**src/rtl/crc_ctrl_pkg.sv**
```systemverilog
// Shared types and helpers for the serial CRC frame sequencer.
package crc_ctrl_pkg;

   localparam int unsigned DefDataWd  = 8;
   localparam int unsigned DefLfsrWd  = 8;
   localparam int unsigned DefTimeout = 16;

   typedef enum logic [2:0] {
      StIdle,
      StInit,
      StShift,
      StWaitValid,
      StCollect,
      StHold
   } ctrl_state_e;

   // Ceiling log2, never below 1 so every counter has at least one bit.
   function automatic int unsigned clog2(input int unsigned value);
      int unsigned result;
      result = 0;
      while ((64'd1 << result) < 64'(value)) result++;
      if (result == 0) result = 1;
      return result;
   endfunction

endpackage

```
**src/rtl/crc_sipo_capture.sv**
```systemverilog
// Serial-in/parallel-out collector for the engine's LSB-first CRC stream.
module crc_sipo_capture
   import crc_ctrl_pkg::*;
#(
   parameter int unsigned LFSR_WD = DefLfsrWd
) (
   input  logic               clk,
   input  logic               rst,
   input  logic               start,
   input  logic               shift,
   input  logic               bit_in,
   output logic [LFSR_WD-1:0] data,
   output logic               done
);

   localparam int unsigned IdxW = clog2(LFSR_WD);

   logic [IdxW-1:0]    idx_q;
   logic [LFSR_WD-1:0] data_q;

   // Asserted while the final bit position is being captured.
   assign done = (idx_q == IdxW'(LFSR_WD - 1));
   assign data = data_q;

   // Start writes bit 0; each shift writes the next position, index saturates at the top.
   always_ff @(posedge clk or posedge rst) begin
      if (rst) begin
         idx_q  <= '0;
         data_q <= '0;
      end else if (start) begin
         data_q[0] <= bit_in;
         idx_q     <= IdxW'(1);
      end else if (shift) begin
         data_q[idx_q] <= bit_in;
         if (!done) idx_q <= idx_q + 1'b1;
      end
   end

endmodule

```
**src/rtl/crc_frame_ctrl.sv**
```systemverilog
// Frame sequencer: accepts words, reseeds and feeds the serial CRC engine,
// collects its serial CRC and holds it until the consumer takes it.
module crc_frame_ctrl
   import crc_ctrl_pkg::*;
#(
   parameter int unsigned DATA_WD = DefDataWd,
   parameter int unsigned LFSR_WD = DefLfsrWd,
   parameter int unsigned TIMEOUT = DefTimeout
) (
   input  logic               CLK,
   input  logic               RST,
   input  logic [DATA_WD-1:0] IN_DATA,
   input  logic               IN_LAST,
   input  logic               IN_VALID,
   output logic               IN_READY,
   output logic               ENG_INIT,
   output logic               ENG_DATA,
   output logic               ENG_ACTIVE,
   input  logic               ENG_CRC,
   input  logic               ENG_VALID,
   output logic [LFSR_WD-1:0] CRC_OUT,
   output logic               CRC_VALID,
   input  logic               CRC_READY,
   output logic               ERR_UNDERRUN,
   output logic               ERR_TIMEOUT
);

   localparam int unsigned BitW = clog2(DATA_WD);
   localparam int unsigned ToW  = clog2(TIMEOUT + 1);

   ctrl_state_e        state_q, state_d;
   logic [DATA_WD-1:0] sreg_q, sreg_d;
   logic               last_q, last_d;
   logic [BitW-1:0]    bcnt_q, bcnt_d;
   logic [ToW-1:0]     tcnt_q, tcnt_d;
   logic               eng_init_d, crc_valid_d, err_underrun_d, err_timeout_d;
   logic               cap_start, cap_shift, cap_done;
   logic               word_end;

   assign word_end = (bcnt_q == BitW'(DATA_WD - 1));

   // Next-state, datapath updates and state-decoded outputs.
   always_comb begin
      state_d        = state_q;
      sreg_d         = sreg_q;
      last_d         = last_q;
      bcnt_d         = bcnt_q;
      tcnt_d         = tcnt_q;
      eng_init_d     = 1'b0;
      err_underrun_d = 1'b0;
      err_timeout_d  = 1'b0;
      cap_start      = 1'b0;
      cap_shift      = 1'b0;
      IN_READY       = 1'b0;
      ENG_ACTIVE     = 1'b0;
      ENG_DATA       = 1'b0;
      unique case (state_q)
         StIdle: begin
            IN_READY = 1'b1;
            if (IN_VALID) begin
               sreg_d  = IN_DATA;
               last_d  = IN_LAST;
               state_d = StInit;
            end
         end
         StInit: begin
            bcnt_d  = '0;
            state_d = StShift;
         end
         StShift: begin
            ENG_ACTIVE = 1'b1;
            ENG_DATA   = sreg_q[0];
            sreg_d     = sreg_q >> 1;
            if (!word_end) begin
               bcnt_d = bcnt_q + 1'b1;
            end else if (last_q) begin
               tcnt_d  = '0;
               state_d = StWaitValid;
            end else begin
               // Word boundary: reload without a gap, or drop the frame.
               IN_READY = 1'b1;
               if (IN_VALID) begin
                  sreg_d = IN_DATA;
                  last_d = IN_LAST;
                  bcnt_d = '0;
               end else begin
                  err_underrun_d = 1'b1;
                  eng_init_d     = 1'b1;
                  state_d        = StIdle;
               end
            end
         end
         StWaitValid: begin
            if (ENG_VALID) begin
               cap_start = 1'b1;
               state_d   = StCollect;
            end else begin
               if (tcnt_q != ToW'(TIMEOUT)) tcnt_d = tcnt_q + 1'b1;
               if (tcnt_d == ToW'(TIMEOUT)) begin
                  err_timeout_d = 1'b1;
                  state_d       = StIdle;
               end
            end
         end
         StCollect: begin
            // ENG_VALID is deliberately not consulted once collection has started.
            cap_shift = 1'b1;
            if (cap_done) state_d = StHold;
         end
         StHold: begin
            if (CRC_READY) state_d = StIdle;
         end
         default: state_d = StIdle;
      endcase
      if (state_d == StInit) eng_init_d = 1'b1;
      crc_valid_d = (state_d == StHold);
   end

   // State, datapath and registered outputs.
   always_ff @(posedge CLK or posedge RST) begin
      if (RST) begin
         state_q      <= StIdle;
         sreg_q       <= '0;
         last_q       <= 1'b0;
         bcnt_q       <= '0;
         tcnt_q       <= '0;
         ENG_INIT     <= 1'b1;
         CRC_VALID    <= 1'b0;
         ERR_UNDERRUN <= 1'b0;
         ERR_TIMEOUT  <= 1'b0;
      end else begin
         state_q      <= state_d;
         sreg_q       <= sreg_d;
         last_q       <= last_d;
         bcnt_q       <= bcnt_d;
         tcnt_q       <= tcnt_d;
         ENG_INIT     <= eng_init_d;
         CRC_VALID    <= crc_valid_d;
         ERR_UNDERRUN <= err_underrun_d;
         ERR_TIMEOUT  <= err_timeout_d;
      end
   end

   crc_sipo_capture #(
      .LFSR_WD (LFSR_WD)
   ) u_capture (
      .clk    (CLK),
      .rst    (RST),
      .start  (cap_start),
      .shift  (cap_shift),
      .bit_in (ENG_CRC),
      .data   (CRC_OUT),
      .done   (cap_done)
   );

endmodule

```
**config.mk**
```make
export PLATFORM = ihp-sg13g2
export DESIGN_NAME = crc_frame_ctrl
export DESIGN_NICKNAME = d
export VERILOG_FILES = /design/src/rtl/crc_ctrl_pkg.sv /design/src/rtl/crc_sipo_capture.sv /design/src/rtl/crc_frame_ctrl.sv
export SDC_FILE = /design/constraint.sdc
export NUM_CORES = 1
export LEC_CHECK = 0
export BUFFER_PORTS_ARGS = -buffer_cell sg13g2_buf_2
export CAP_MARGIN = 10
export CORE_MARGIN = 30
export CORE_UTILIZATION = 35
export CTS_CLUSTER_SIZE = 6
export DETAILED_ROUTE_END_ITERATION = 8
export PLACE_DENSITY = 0.65
export SYNTH_ARGS = -nofsm -noshare
export SYNTH_HDL_FRONTEND = slang
export SYNTH_SLANG_ARGS = --single-unit
export TNS_END_PERCENT = 20
```
**constraint.sdc**
```tcl
create_clock -name CLK -period 2.3 [get_ports CLK]
set_input_delay 0.345 -clock CLK [delete_from_list [all_inputs] [get_ports CLK]]
set_output_delay 0.345 -clock CLK [all_outputs]
set_load 0.02 [all_outputs]
```
**ihp-sg13g2_excerpts/config.mk**
```make
# Some lines of ihp-sg13g2/config.mk
# The design's config.mk overrides what is set with ?=.
export DONT_USE_CELLS += \
sg13g2_lgcp_1 \
sg13g2_sighold \
sg13g2_slgcp_1 \
sg13g2_dfrbp_2
export IO_PLACER_V ?= Metal2
export IO_PLACER_H ?= Metal3
export CORE_MARGIN ?= 17.5
export PLACE_DENSITY ?= 0.65
export MIN_ROUTING_LAYER    ?= Metal2
export MAX_ROUTING_LAYER    ?= Metal5
```
**ihp-sg13g2_excerpts/tech.lef**
```lef
# Some lines of ihp-sg13g2/lef/sg13g2_tech.lef
LAYER Metal2
  TYPE ROUTING ;
  DIRECTION VERTICAL ;
  PITCH 0.48 ;
  WIDTH 0.20 ;
END Metal2
LAYER Metal3
  TYPE ROUTING ;
  DIRECTION HORIZONTAL ;
  PITCH 0.42 ;
  WIDTH 0.20 ;
END Metal3
LAYER Metal4
  TYPE ROUTING ;
  DIRECTION VERTICAL ;
  PITCH 0.48 ;
  WIDTH 0.20 ;
END Metal4
LAYER Metal5
  TYPE ROUTING ;
  DIRECTION HORIZONTAL ;
  PITCH 0.42 ;
  WIDTH 0.20 ;
END Metal5
# Some lines of ihp-sg13g2/lef/sg13g2_stdcell.lef
SITE CoreSite
  CLASS CORE ;
  SIZE 0.48 BY 3.78 ;
END CoreSite
```
**ihp-sg13g2_excerpts/setRC.tcl**
```tcl
# Some lines of ihp-sg13g2/setRC.tcl
# kohm/um and pF/um, for estimates until the routed wires are extracted.
set_layer_rc -layer Metal2 -resistance 2.53519E-03 -capacitance 1.69121E-04
set_layer_rc -layer Metal3 -resistance 1.54329E-03 -capacitance 1.82832E-04
set_layer_rc -layer Metal4 -resistance 6.31424E-04 -capacitance 1.66454E-04
set_layer_rc -layer Metal5 -resistance 6.84051E-04 -capacitance 8.57431E-05
set_wire_rc -signal -resistance 2.07259E-03 -capacitance 1.73072E-04
set_wire_rc -clock -resistance 2.48603E-03 -capacitance 1.44812E-04
```
**ihp-sg13g2_excerpts/cells.lib**
```liberty
/* Excerpt of the cell library that the flow read, with its values unchanged. Cells: for some kinds
   of gate, the type with the most total area after synthesis of run 1. It also covers part of the
   worst setup path after synthesis of run 1. Some of that path's arcs have their delay table, with
   only the index points near the path's slews and loads. Where several tables fit an arc's edges,
   the slowest sets its delay; tables that set no delay on this path are left out. Further tables
   are examples, with their first few index points only. Other cells, attributes and tables are
   omitted. */
/* ihp-sg13g2/lib/sg13g2_stdcell_typ_1p20V_25C.lib */
library (sg13g2_stdcell_typ_1p20V_25C) {
  delay_model : table_lookup;
  capacitive_load_unit (1,pf);
  leakage_power_unit : "1pW";
  time_unit : "1ns";
  voltage_unit : "1V";
  nom_temperature : 25;
  nom_voltage : 1.2;
  operating_conditions (sg13g2_stdcell_typ_1p20V_25C) {
    process : 1;
    temperature : 25;
    voltage : 1.2;
  }
  lu_table_template (TIMING_DELAY_7x7ds1) {
    variable_1 : input_net_transition;
    variable_2 : total_output_net_capacitance;
  }
  power_lut_template (passive_POWER_7x1ds1) {
    variable_1 : input_transition_time;
  }
  cell (sg13g2_a21oi_1) {
    area : 9.072;
    cell_leakage_power : 114.477;
    pin (Y) {
      direction : "output";
      function : "!((A1*A2)+B1)";
      max_capacitance : 0.3;
    }
    pin (A1) {
      direction : "input";
      capacitance : 0.00301392;
    }
    pin (A2) {
      direction : "input";
      capacitance : 0.00304949;
    }
    pin (B1) {
      direction : "input";
      capacitance : 0.00287829;
    }
  }
  cell (sg13g2_buf_2) {
    area : 9.072;
    pin (X) {
      direction : "output";
      function : "A";
      max_capacitance : 0.6;
      timing () {
        related_pin : "A";
        timing_sense : positive_unate;
        timing_type : combinational;
        cell_rise (TIMING_DELAY_7x7ds1) {
          index_1 ("0.0186, 0.0966");
          index_2 ("0.001, 0.0468, 0.078");
          values ( \
            "0.0560683, 0.126202, 0.169967", \
            "0.0935084, 0.164723, 0.20844" \
          );
        }
      }
    }
    pin (A) {
      direction : "input";
      capacitance : 0.00261926;
    }
  }
  cell (sg13g2_dfrbpq_1) {
    area : 48.9888;
    cell_leakage_power : 510.516;
    pin (Q) {
      direction : "output";
      function : "IQ";
      max_capacitance : 0.3;
    }
    pin (CLK) {
      direction : "input";
      capacitance : 0.00276968;
      internal_power () {
        rise_power (passive_POWER_7x1ds1) {
          index_1 ("0.0186, 0.0966, 0.174");
          values ( \
            "0.0110468, 0.0106605, 0.0106869" \
          );
        }
      }
    }
    pin (D) {
      direction : "input";
      capacitance : 0.00141962;
    }
    pin (RESET_B) {
      direction : "input";
      capacitance : 0.00508666;
    }
    ff (IQ,IQN) {
      clear : "RESET_B'";
      clocked_on : "CLK";
      next_state : "D";
    }
  }
  cell (sg13g2_inv_1) {
    area : 5.4432;
    pin (Y) {
      direction : "output";
      function : "!(A)";
      max_capacitance : 0.3;
      timing () {
        related_pin : "A";
        timing_sense : negative_unate;
        timing_type : combinational;
        cell_fall (TIMING_DELAY_7x7ds1) {
          index_1 ("0.0186, 0.0966");
          index_2 ("0.001, 0.0234, 0.039");
          values ( \
            "0.0198838, 0.0721482, 0.106608", \
            "0.0396842, 0.11785, 0.155482" \
          );
        }
      }
    }
    pin (A) {
      direction : "input";
      capacitance : 0.00286745;
    }
  }
  cell (sg13g2_mux2_1) {
    area : 18.144;
    cell_leakage_power : 246.339;
    pin (X) {
      direction : "output";
      function : "(!S*A0)+(S*A1)";
      max_capacitance : 0.3;
      timing () {
        related_pin : "S";
        timing_sense : negative_unate;
        timing_type : combinational;
        when : "(A0 * !A1)";
        cell_fall (TIMING_DELAY_7x7ds1) {
          index_1 ("0.0186, 0.0966");
          index_2 ("0.001, 0.0234, 0.039");
          values ( \
            "0.138607, 0.204684, 0.240811", \
            "0.171992, 0.237997, 0.274246" \
          );
        }
      }
    }
    pin (A0) {
      direction : "input";
      capacitance : 0.00278055;
    }
    pin (A1) {
      direction : "input";
      capacitance : 0.00288461;
    }
    pin (S) {
      direction : "input";
      capacitance : 0.00505031;
    }
  }
  cell (sg13g2_nand4_1) {
    area : 10.8864;
    cell_leakage_power : 91.5718;
    pin (Y) {
      direction : "output";
      function : "!(A*B*C*D)";
      max_capacitance : 0.3;
    }
    pin (A) {
      direction : "input";
      capacitance : 0.00287103;
    }
    pin (B) {
      direction : "input";
      capacitance : 0.00301034;
    }
    pin (C) {
      direction : "input";
      capacitance : 0.00302907;
    }
    pin (D) {
      direction : "input";
      capacitance : 0.00299934;
    }
  }
  cell (sg13g2_nor4_1) {
    area : 10.8864;
    pin (Y) {
      direction : "output";
      function : "!(A+B+C+D)";
      max_capacitance : 0.3;
      timing () {
        related_pin : "D";
        timing_sense : negative_unate;
        timing_type : combinational;
        cell_rise (TIMING_DELAY_7x7ds1) {
          index_1 ("0.0186, 0.0966");
          index_2 ("0.001, 0.0234, 0.039");
          values ( \
            "0.0712824, 0.340684, 0.524092", \
            "0.0957404, 0.36616, 0.550425" \
          );
        }
      }
    }
    pin (A) {
      direction : "input";
      capacitance : 0.00298675;
    }
    pin (B) {
      direction : "input";
      capacitance : 0.003003;
    }
    pin (C) {
      direction : "input";
      capacitance : 0.00297233;
    }
    pin (D) {
      direction : "input";
      capacitance : 0.00283259;
    }
  }
  cell (sg13g2_o21ai_1) {
    area : 9.072;
    cell_leakage_power : 126.64;
    pin (Y) {
      direction : "output";
      function : "!((A1+A2)*B1)";
      max_capacitance : 0.3;
    }
    pin (A1) {
      direction : "input";
      capacitance : 0.00337155;
    }
    pin (A2) {
      direction : "input";
      capacitance : 0.0033406;
    }
    pin (B1) {
      direction : "input";
      capacitance : 0.00320963;
    }
  }
  cell (sg13g2_or2_2) {
    area : 10.8864;
    pin (X) {
      direction : "output";
      function : "(A+B)";
      max_capacitance : 0.6;
      timing () {
        related_pin : "B";
        timing_sense : positive_unate;
        timing_type : combinational;
        cell_rise (TIMING_DELAY_7x7ds1) {
          index_1 ("0.0966, 0.174, 0.3294");
          index_2 ("0.001, 0.0468");
          values ( \
            "0.102294, 0.174421", \
            "0.128469, 0.202712", \
            "0.166148, 0.244875" \
          );
        }
      }
    }
    pin (A) {
      direction : "input";
      capacitance : 0.00245609;
    }
    pin (B) {
      direction : "input";
      capacitance : 0.00228363;
    }
  }
}
```
* Cells and area after synthesis of run 1, for the excerpt's cell types
Instances and area:
- dfrbpq_1 | number 35, total area 1714.6 µm²
- mux2_1 | number 23, total area 417.3 µm²
- a21oi_1 | number 12, total area 108.9 µm²
- nand4_1 | number 9, total area 98.0 µm²
- o21ai_1 | number 9, total area 81.6 µm²
- inv_1 | number 13, total area 70.8 µm²
- nor4_1 | number 5, total area 54.4 µm²
- buf_2 | number 2, total area 18.1 µm²
- or2_2 | number 1, total area 10.9 µm²
- other types (19) | number 67, total area 635.0 µm²
- total | number 176, total area 3209.6 µm²

* Cell delays on the worst setup path before layout of run 1
Ideal clock, no wire load.
Start of the path: kind input -> register, input arrival 0.3450 ns
Arcs:
- inv_1 | pins A to Y, transitions rise to fall, input slew 0.0000 ns, fanout 2, output load 0.0060 pF, arc delay 0.0255 ns, arrival at the output 0.3705 ns
- nor4_1 | pins D to Y, transitions fall to rise, input slew 0.0214 ns, fanout 4, output load 0.0106 pF, arc delay 0.1871 ns, arrival at the output 0.5576 ns
- or2_2 | pins B to X, transitions rise to rise, input slew 0.2364 ns, fanout 1, output load 0.0027 pF, arc delay 0.1464 ns, arrival at the output 0.7039 ns
- buf_2 | pins A to X, transitions rise to rise, input slew 0.0303 ns, fanout 9, output load 0.0423 pF, arc delay 0.1251 ns, arrival at the output 0.8290 ns
- mux2_1 | pins S to X, transitions rise to fall, input slew 0.0955 ns, fanout 1, output load 0.0014 pF, arc delay 0.1728 ns, arrival at the output 1.0018 ns
At the end point: data arrival time 1.0018 ns, required time 2.1782 ns, slack 1.1764 ns

==> results of run 1 <==
[metal layers]
layer	global-route usage (%)	vias to the layer above	share of wire, %
Metal3	5.780	24	47
Metal4	0	0	1.3
Metal2	7.981	644	52
Metal5	0	-	0
Metal1	-	745	-
[layout make-up]
type                            instances  area [um^2]
Clock buffer                            9        130.6
Clock inverter                          5        27.22
Fill cell                             581         5372
Inverter                               13        70.76
Multi-Input combinational cell        121         1354
Sequential cell                        35         1715
Timing Repair Buffer                   42        357.4
[synthesized netlist by cell type (all sizes together)]
master | number | area [um^2]
a22oi | 2 | 21.70
o21ai | 9 | 81.65
or4 | 1 | 14.52
nor2b | 3 | 27.22
a21oi | 12 | 108.9
and2 | 5 | 45.36
nand2 | 10 | 76.20
nand4 | 9 | 97.98
inv | 13 | 70.76
nor3 | 5 | 45.36
nand3 | 7 | 63.50
dfrbpq | 35 | 1715
nand3b | 2 | 25.40
buf | 7 | 70.76
nor2 | 12 | 94.35
or2 | 2 | 19.96
nand2b | 7 | 68.95
mux2 | 23 | 417.3
a21o | 5 | 63.50
and3 | 1 | 12.70
nor4 | 5 | 54.43
a221oi | 1 | 14.52
[through the flow]
| stage | worst slack [ns] | std cells |
|---|---|---|
| after global placement | 0.9393 | 211 |
| after floorplan | 1.140 | 176 |
| after global routing | 0.7352 | 225 |
| final | 0.8378 | 225 |
| after detailed placement | 0.8545 | 211 |
| after CTS | 0.8129 | 225 |
[layout by cell type (no fill, tap or decap)]
cell type,n
o21ai_1,9
nand2b_1,6
nand3b_1,2
or4_1,1
nor4_1,5
dfrbpq_1,35
nand2b_2,1
nand3_1,7
nor2b_1,3
and3_1,1
buf_1,13
nor2_1,10
mux2_1,23
buf_4,9
nor3_1,5
a221oi_1,1
or2_1,1
or2_2,1
nor2_2,2
a22oi_1,2
nand2_2,1
nand2_1,9
a21o_1,5
inv_1,18
and2_1,5
a21oi_1,12
buf_2,29
nand4_1,9
[critical path, stage by stage (launching register included)]
cell and delay (ns):
dfrbpq_1 0.18, buf_1 0.14, nand2b_2 0.18, nor2_2 0.16, and2_1 0.13, buf_2 0.10
[kinds of logic after synthesis]
kind of cell           count (synthesis)  share of synthesized area, %
AOI/OAI and AO/OA                     29                         9.043
buffers and inverters                 20                         4.409
DFF                                   35                         53.42
muxes                                 23                         13.00
and+or+nand+nor                       69                         20.12
[worst min path at each step]
stage	start	to	depth (start not counted)
global route	IN_DATA[7]	sreg_q[7]	3
detailed placement	sreg_q[7]	sreg_q[7]	2
finish	IN_DATA[7]	sreg_q[7]	3
CTS	IN_DATA[7]	sreg_q[7]	3
floorplan	sreg_q[7]	sreg_q[7]	2
global placement	sreg_q[7]	sreg_q[7]	2
[power breakdown]
group          switching (uW)  internal (uW)
clock network             147            150
registers                 117           1160
logic                     363            358
[sequential cells by signal, indices dropped and copies added (netlist names), 3 cells and up]
| signal | cells |
|---|---|
| state_q | 3 |
| sreg_q | 8 |
| u_capture.data | 8 |
| bcnt_q | 3 |
| tcnt_q | 5 |
| u_capture.idx_q | 3 |
==> impl_metrics.toml, run 1 <==
[clocking]
cts_tree = "done"
clockBufferDepth = 2
htreeDepth = 3
cts_made_buffers = 9
clk_latency_ns = 0.23
postCtsHoldBufs = 0
root_buffer = "buf_4"
cts_setup_buffers = 0
cts_sinks = 35
cts_resized = 0
cts.reportedPaths.clkPinSlew_ns = 0.04

[global_routing]
antenna_found_initial = 0
grt_max_degree = 9
grt_pass1_wl_um = 8920
grt_use_total_pct = 3.384
grt_overflow = 0
grt_pass1_vias = 1413

[die]
std_cell_rows = 25
coreArea_um2 = 9027
ios = 30
die_y_um = 155.8
dieArea_um2 = 24260
tapCellCount = 0
start_util_pct = 35.56
die_x_um = 155.8

[drt]
drt-total-wl_um = 5683
wl_metal3_um = 2666
drt_iter0_drc = 77
vias = 1413
drt-metal2-wl_um = 2940
drc = 0
viasPerCell = 6.280
wl_per_cell_um = 25.26
firstDrtPassIters = 4
final_antenna_net_count = 0
wl_metal4_um = 76

[critical_path]
cp-endpoint = "ENG_DATA"
reg2reg_from = "state_q[2]"
critPathLaunchType = "register"
r2r_setup_slack_ns = 0.95
crit_fanout = 8
r2r-end = "sreg_q[1]"
cp.required_ns = 1.96
crit_type = "reg2out"
reg2reg_depth = 5
startpoint = "state_q[2]"
cp_data_arrival_time_ns = 1.12
cp-end-kind = "output pin"

[sta]
tns_ns = 0
period_needed_ns = 1.462
max_clock_freq_ghz = 0.6839
hold_viol = 0
fin_skew_ns = 0.003950
period_share_pct = 63.57
tightestPinTransition_ns = 0.3419
slew_headroom_pct = 86.36
holdWs_ns = 0.2822
drv_slew = 0
fanout_violations = 0
setup_viol = 0
rsz0062_at_grt = "false"

[flow_run]
drv_cap = 0

[placed_design]
dp_hpwl_um = 4359
postPlaceCellArea_um2 = 3496
port-buffer-count = 29
gp_congestion = 0.4900

[pwr]
p_leak_uw = 0.3493
ir_worst_vdd_mv = 2.008
p_total_uw = 2293
p_per_area_nw_per_um2 = 627.5

[finish]
syn2layout_area_growth_pct = 13.85
final_nets = 237
finalInstanceArea_um2 = 3654
antenna_cells = 0
utilization_pct = 40.48
layout-drive-gt1-share_pct = 19.11

[synthesis]
ys_seq_area_share_pct = 53.42
yosys_warnings = 1
syn_inst = 176
syn_nets = 191
avgSynthCellArea_um2 = 18.24
ys_types = 28
synth-seq-cells = 35
syn_area_um2 = 3210

[hold_path]
hold_class = "in2reg"

[outcome]
outcome = "complete, no violations"
No activity file was read; power rests on OpenSTA's default activity.
==> run 2, diff against run 1 <==
Clock period 2.3 ns to 1.4 ns, I/O delays scaled along.
==> impl_metrics.toml, run 2 (synthesis gave the netlist of run 1 again) <==
[drt]
wl_per_cell_um = 23.89
final_antenna_net_count = 0
drt-metal2-wl_um = 2710
wl_metal3_um = 2734
firstDrtPassIters = 4
drt_iter0_drc = 70
vias = 1367
wl_metal4_um = 25
viasPerCell = 5.969
drt-total-wl_um = 5470
drc = 0

[global_routing]
grt_pass1_wl_um = 8488
antenna_found_initial = 0
grt_pass1_vias = 1401
grt_use_total_pct = 3.244
grt_max_degree = 9
grt_overflow = 0

[clocking]
cts_sinks = 35
root_buffer = "buf_4"
cts_setup_buffers = 0
cts_resized = 0
clockBufferDepth = 2
cts.reportedPaths.clkPinSlew_ns = 0.04
cts_tree = "done"
postCtsHoldBufs = 0
htreeDepth = 3
clk_latency_ns = 0.23
cts_made_buffers = 9

[critical_path]
critPathLaunchType = "register"
cp_data_arrival_time_ns = 1.38
cp-end-kind = "register"
crit_type = "reg2reg"
cp.required_ns = 1.51
crit_fanout = 8

[pwr]
p_total_uw = 3781
pwr-share-seq_pct = 55.4
p_leak_uw = 0.3513
p_switching_uw = 1031
p_per_area_nw_per_um2 = 1027
p_int_uw = 2749
share_comb_of_total_power_pct = 31.7
clkPwrFrac_pct = 12.9
swShare_pct = 27.28
ir_worst_vdd_mv = 5.798

[placed_design]
postPlaceCellArea_um2 = 3525
port-buffer-count = 29
gp_congestion = 0.4898
dp_hpwl_um = 4308

[sta]
drv_slew = 0
slew_headroom_pct = 89.03
hold_viol = 0
tightestPinTransition_ns = 0.2750
rsz0062_at_grt = "false"
period_needed_ns = 1.271
period_share_pct = 90.76
holdWs_ns = 0.1539
fanout_violations = 0
setup_viol = 0
tns_ns = 0
max_clock_freq_ghz = 0.7870
fin_skew_ns = 0.007165

[finish]
finalInstanceArea_um2 = 3683
syn2layout_area_growth_pct = 14.75
layout-drive-gt1-share_pct = 18.78
fill_cells = 560
antenna_cells = 0
final_nets = 241
layout_common_cells = "dfrbpq_1 (35), buf_2 (29), mux2_1 (23), inv_1 (18), buf_1 (17)"
final_common_cell = "dfrbpq_1"

[flow_run]
drv_cap = 0

[die]
die_x_um = 155.8
coreArea_um2 = 9027
ios = 30
die_y_um = 155.8
std_cell_rows = 25
dieArea_um2 = 24260
tapCellCount = 0
start_util_pct = 35.56

[hold_path]
hold_class = "in2reg"

[outcome]
outcome = "complete, no violations"
==> run 2: cell types whose count changed in the layout (fill, tap and decap cells not counted) <==
cell | before | now
buf_1 | 13 | 17
==> run 2: routing by layer <==
layer   up-vias  global-route usage, %  part of all wire [%]
Metal4        0                      0                  0.46
Metal2      602                  7.174                    50
Metal3        8                  5.911                    50
Metal1      757                      -                     -
Metal5        -                      0                     0
==> run 2: worst paths after layout <==
check | start | endpoint | slack [ns] | depth (start not counted)
setup / recovery | bcnt_q[0] | sreg_q[3] | 0.13 | 6
hold / removal | IN_DATA[7] | sreg_q[7] | 0.15 | 3
setup reg to reg | bcnt_q[0] | sreg_q[3] | 0.13 | 6
hold reg to reg | sreg_q[7] | sreg_q[7] | 0.31 | 2
max in group asynchronous | RST | state_q[0] | 0.80 | 3
min in group asynchronous | RST | ERR_UNDERRUN | 0.30 | 2
==> run 2: power groups by stage <==
| stage | registers, uW | logic, uW | clock network, uW |
|---|---|---|---|
| after floorplan | 2090 | 903 | 0 |
| after global placement | 2110 | 1200 | 0 |
| after detailed placement | 2120 | 1220 | 0 |
| after CTS | 2100 | 1220 | 507 |
| after global routing | 2130 | 1330 | 541 |
| final | 2100 | 1200 | 487 |
==> run 2: cell type report <==
type / count / area [um^2] / area share [%]
Sequential cell: 35 / 1715 / 46.55
Multi-Input combinational cell: 121 / 1354 / 36.75
Timing Repair Buffer: 46 / 386.5 / 10.49
Clock buffer: 9 / 130.6 / 3.547
Inverter: 13 / 70.76 / 1.921
Clock inverter: 5 / 27.22 / 0.7389
==> run 2: per-stage QoR <==
step	setup slack, ns	utilization (%)	cells
after global routing	0.04291	40.80	229
final	0.1294	40.80	229
after floorplan	0.2836	-	176
after detailed placement	0.1479	39.06	215
after CTS	0.1350	40.80	229
after global placement	0.1943	39.06	215
==> run 2: worst max-delay path, stage by stage, from the launching register on <==
cell and delay [ns]:
dfrbpq_1 0.22, and3_1 0.19, nand3_1 0.15, nand2_2 0.06, buf_1 0.20, mux2_1 0.21
mux2_1 0.12
==> run 3, diff against run 2 <==
Settings changed: CORE_MARGIN 30 to 20.
==> impl_metrics.toml, run 3 (synthesis gave the netlist of run 1 again) <==
[die]
start_util_pct = 37.04
tapCellCount = 0
std_cell_rows = 24
dieArea_um2 = 18430
ios = 30
coreArea_um2 = 8666
die_y_um = 135.8
die_x_um = 135.8

[placed_design]
port-buffer-count = 29
gp_congestion = 0.4883
dpl_worst_slack_ns = 0.1287
postPlaceCellArea_um2 = 3533
dp_hpwl_um = 4103

[drt]
wl_per_cell_um = 23.01
firstDrtPassIters = 4
vias = 1351
drt_iter0_drc = 64
viasPerCell = 5.874
final_antenna_net_count = 0
drc = 0
drt-total-wl_um = 5292

[sta]
drv_slew = 0
tightestPinTransition_ns = 0.2558
holdWs_ns = 0.1592
rsz0062_at_grt = "false"
slew_headroom_pct = 89.80
tns_ns = 0
hold_viol = 0
period_needed_ns = 1.284
setup_viol = 0
fanout_violations = 0
max_clock_freq_ghz = 0.7790
fin_ws_ns = 0.1163
fin_skew_ns = 0.006376
period_share_pct = 91.69

[finish]
finalInstanceArea_um2 = 3690
final_common_cell = "dfrbpq_1"
final_nets = 242
antenna_cells = 0
fill_cells = 542
utilization_pct = 42.59
syn2layout_area_growth_pct = 14.98
layout-drive-gt1-share_pct = 18.70
layout_common_cells = "dfrbpq_1 (35), buf_2 (29), mux2_1 (23), inv_1 (18), buf_1 (18)"

[clocking]
cts_setup_buffers = 0
cts_sinks = 35
clockBufferDepth = 2
cts.reportedPaths.clkPinSlew_ns = 0.04
cts_tree = "done"
postCtsHoldBufs = 0
root_buffer = "buf_4"
cts_made_buffers = 9
clk_latency_ns = 0.22
htreeDepth = 3
cts_resized = 0

[global_routing]
grt_pass1_wl_um = 8560
grt_pass1_vias = 1446
grt_overflow = 0
grt_use_total_pct = 4.289
antenna_found_initial = 0
grt_max_degree = 9

[pwr]
p_leak_uw = 0.3265
p_per_area_nw_per_um2 = 1025
ir_worst_vdd_mv = 7.338

[critical_path]
crit_fanout = 8
cp.required_ns = 1.50
cp_data_arrival_time_ns = 1.39
cp-end-kind = "register"
crit_type = "reg2reg"
critPathLaunchType = "register"

[hold_path]
hold_class = "in2reg"

[outcome]
outcome = "complete, no violations"

[flow_run]
drv_cap = 0
run 3: routing by layer:
metal	track usage (%)	vias up	routed length (um)
Metal1	-	752	-
Metal2	10.04	591	2625
Metal3	7.404	8	2618
Metal4	0	0	48
Metal5	0	-	0
run 3: report_power, final:
group          switching (uW)  total (uW)  internal [uW]
Combinational             604        1200            600
Clock                     236         482            246
Sequential                194        2100           1900
run 3: worst paths after layout:
check / startpoint / endpoint / slack (ns) / cells after the start
worst max-delay path: bcnt_q[0] / sreg_q[3] / 0.12 / 6
worst min-delay path: IN_LAST / last_q / 0.16 / 3
worst max register to register: bcnt_q[0] / sreg_q[3] / 0.12 / 6
worst min register to register: sreg_q[7] / sreg_q[7] / 0.31 / 2
max in group asynchronous: RST / bcnt_q[0] / 0.72 / 4
min in group asynchronous: RST / sreg_q[2] / 0.32 / 2
run 3: through the flow:
stage	power, uW	cells
after floorplan	2996	176
after global placement	3303	216
after detailed placement	3334	216
after CTS	3824	230
after global routing	4025	230
final	3783	230
run 3: worst max-delay path, cell delays in order (launching register included):
cell and delay [ns]:
dfrbpq_1 0.23, and3_1 0.19, nand3_1 0.14, nand2_2 0.06, buf_1 0.20, mux2_1 0.22
mux2_1 0.12
run 3: area by class of cell:
cell class              instances  area, um^2  area share [%]
repair buffers                 47       393.7           10.67
clock buffers                   9       130.6           3.540
clock inverters                 5       27.22          0.7375
inverters                      13       70.76           1.917
multi-input cells             121        1354           36.68
flip-flops and latches         35        1715           46.46
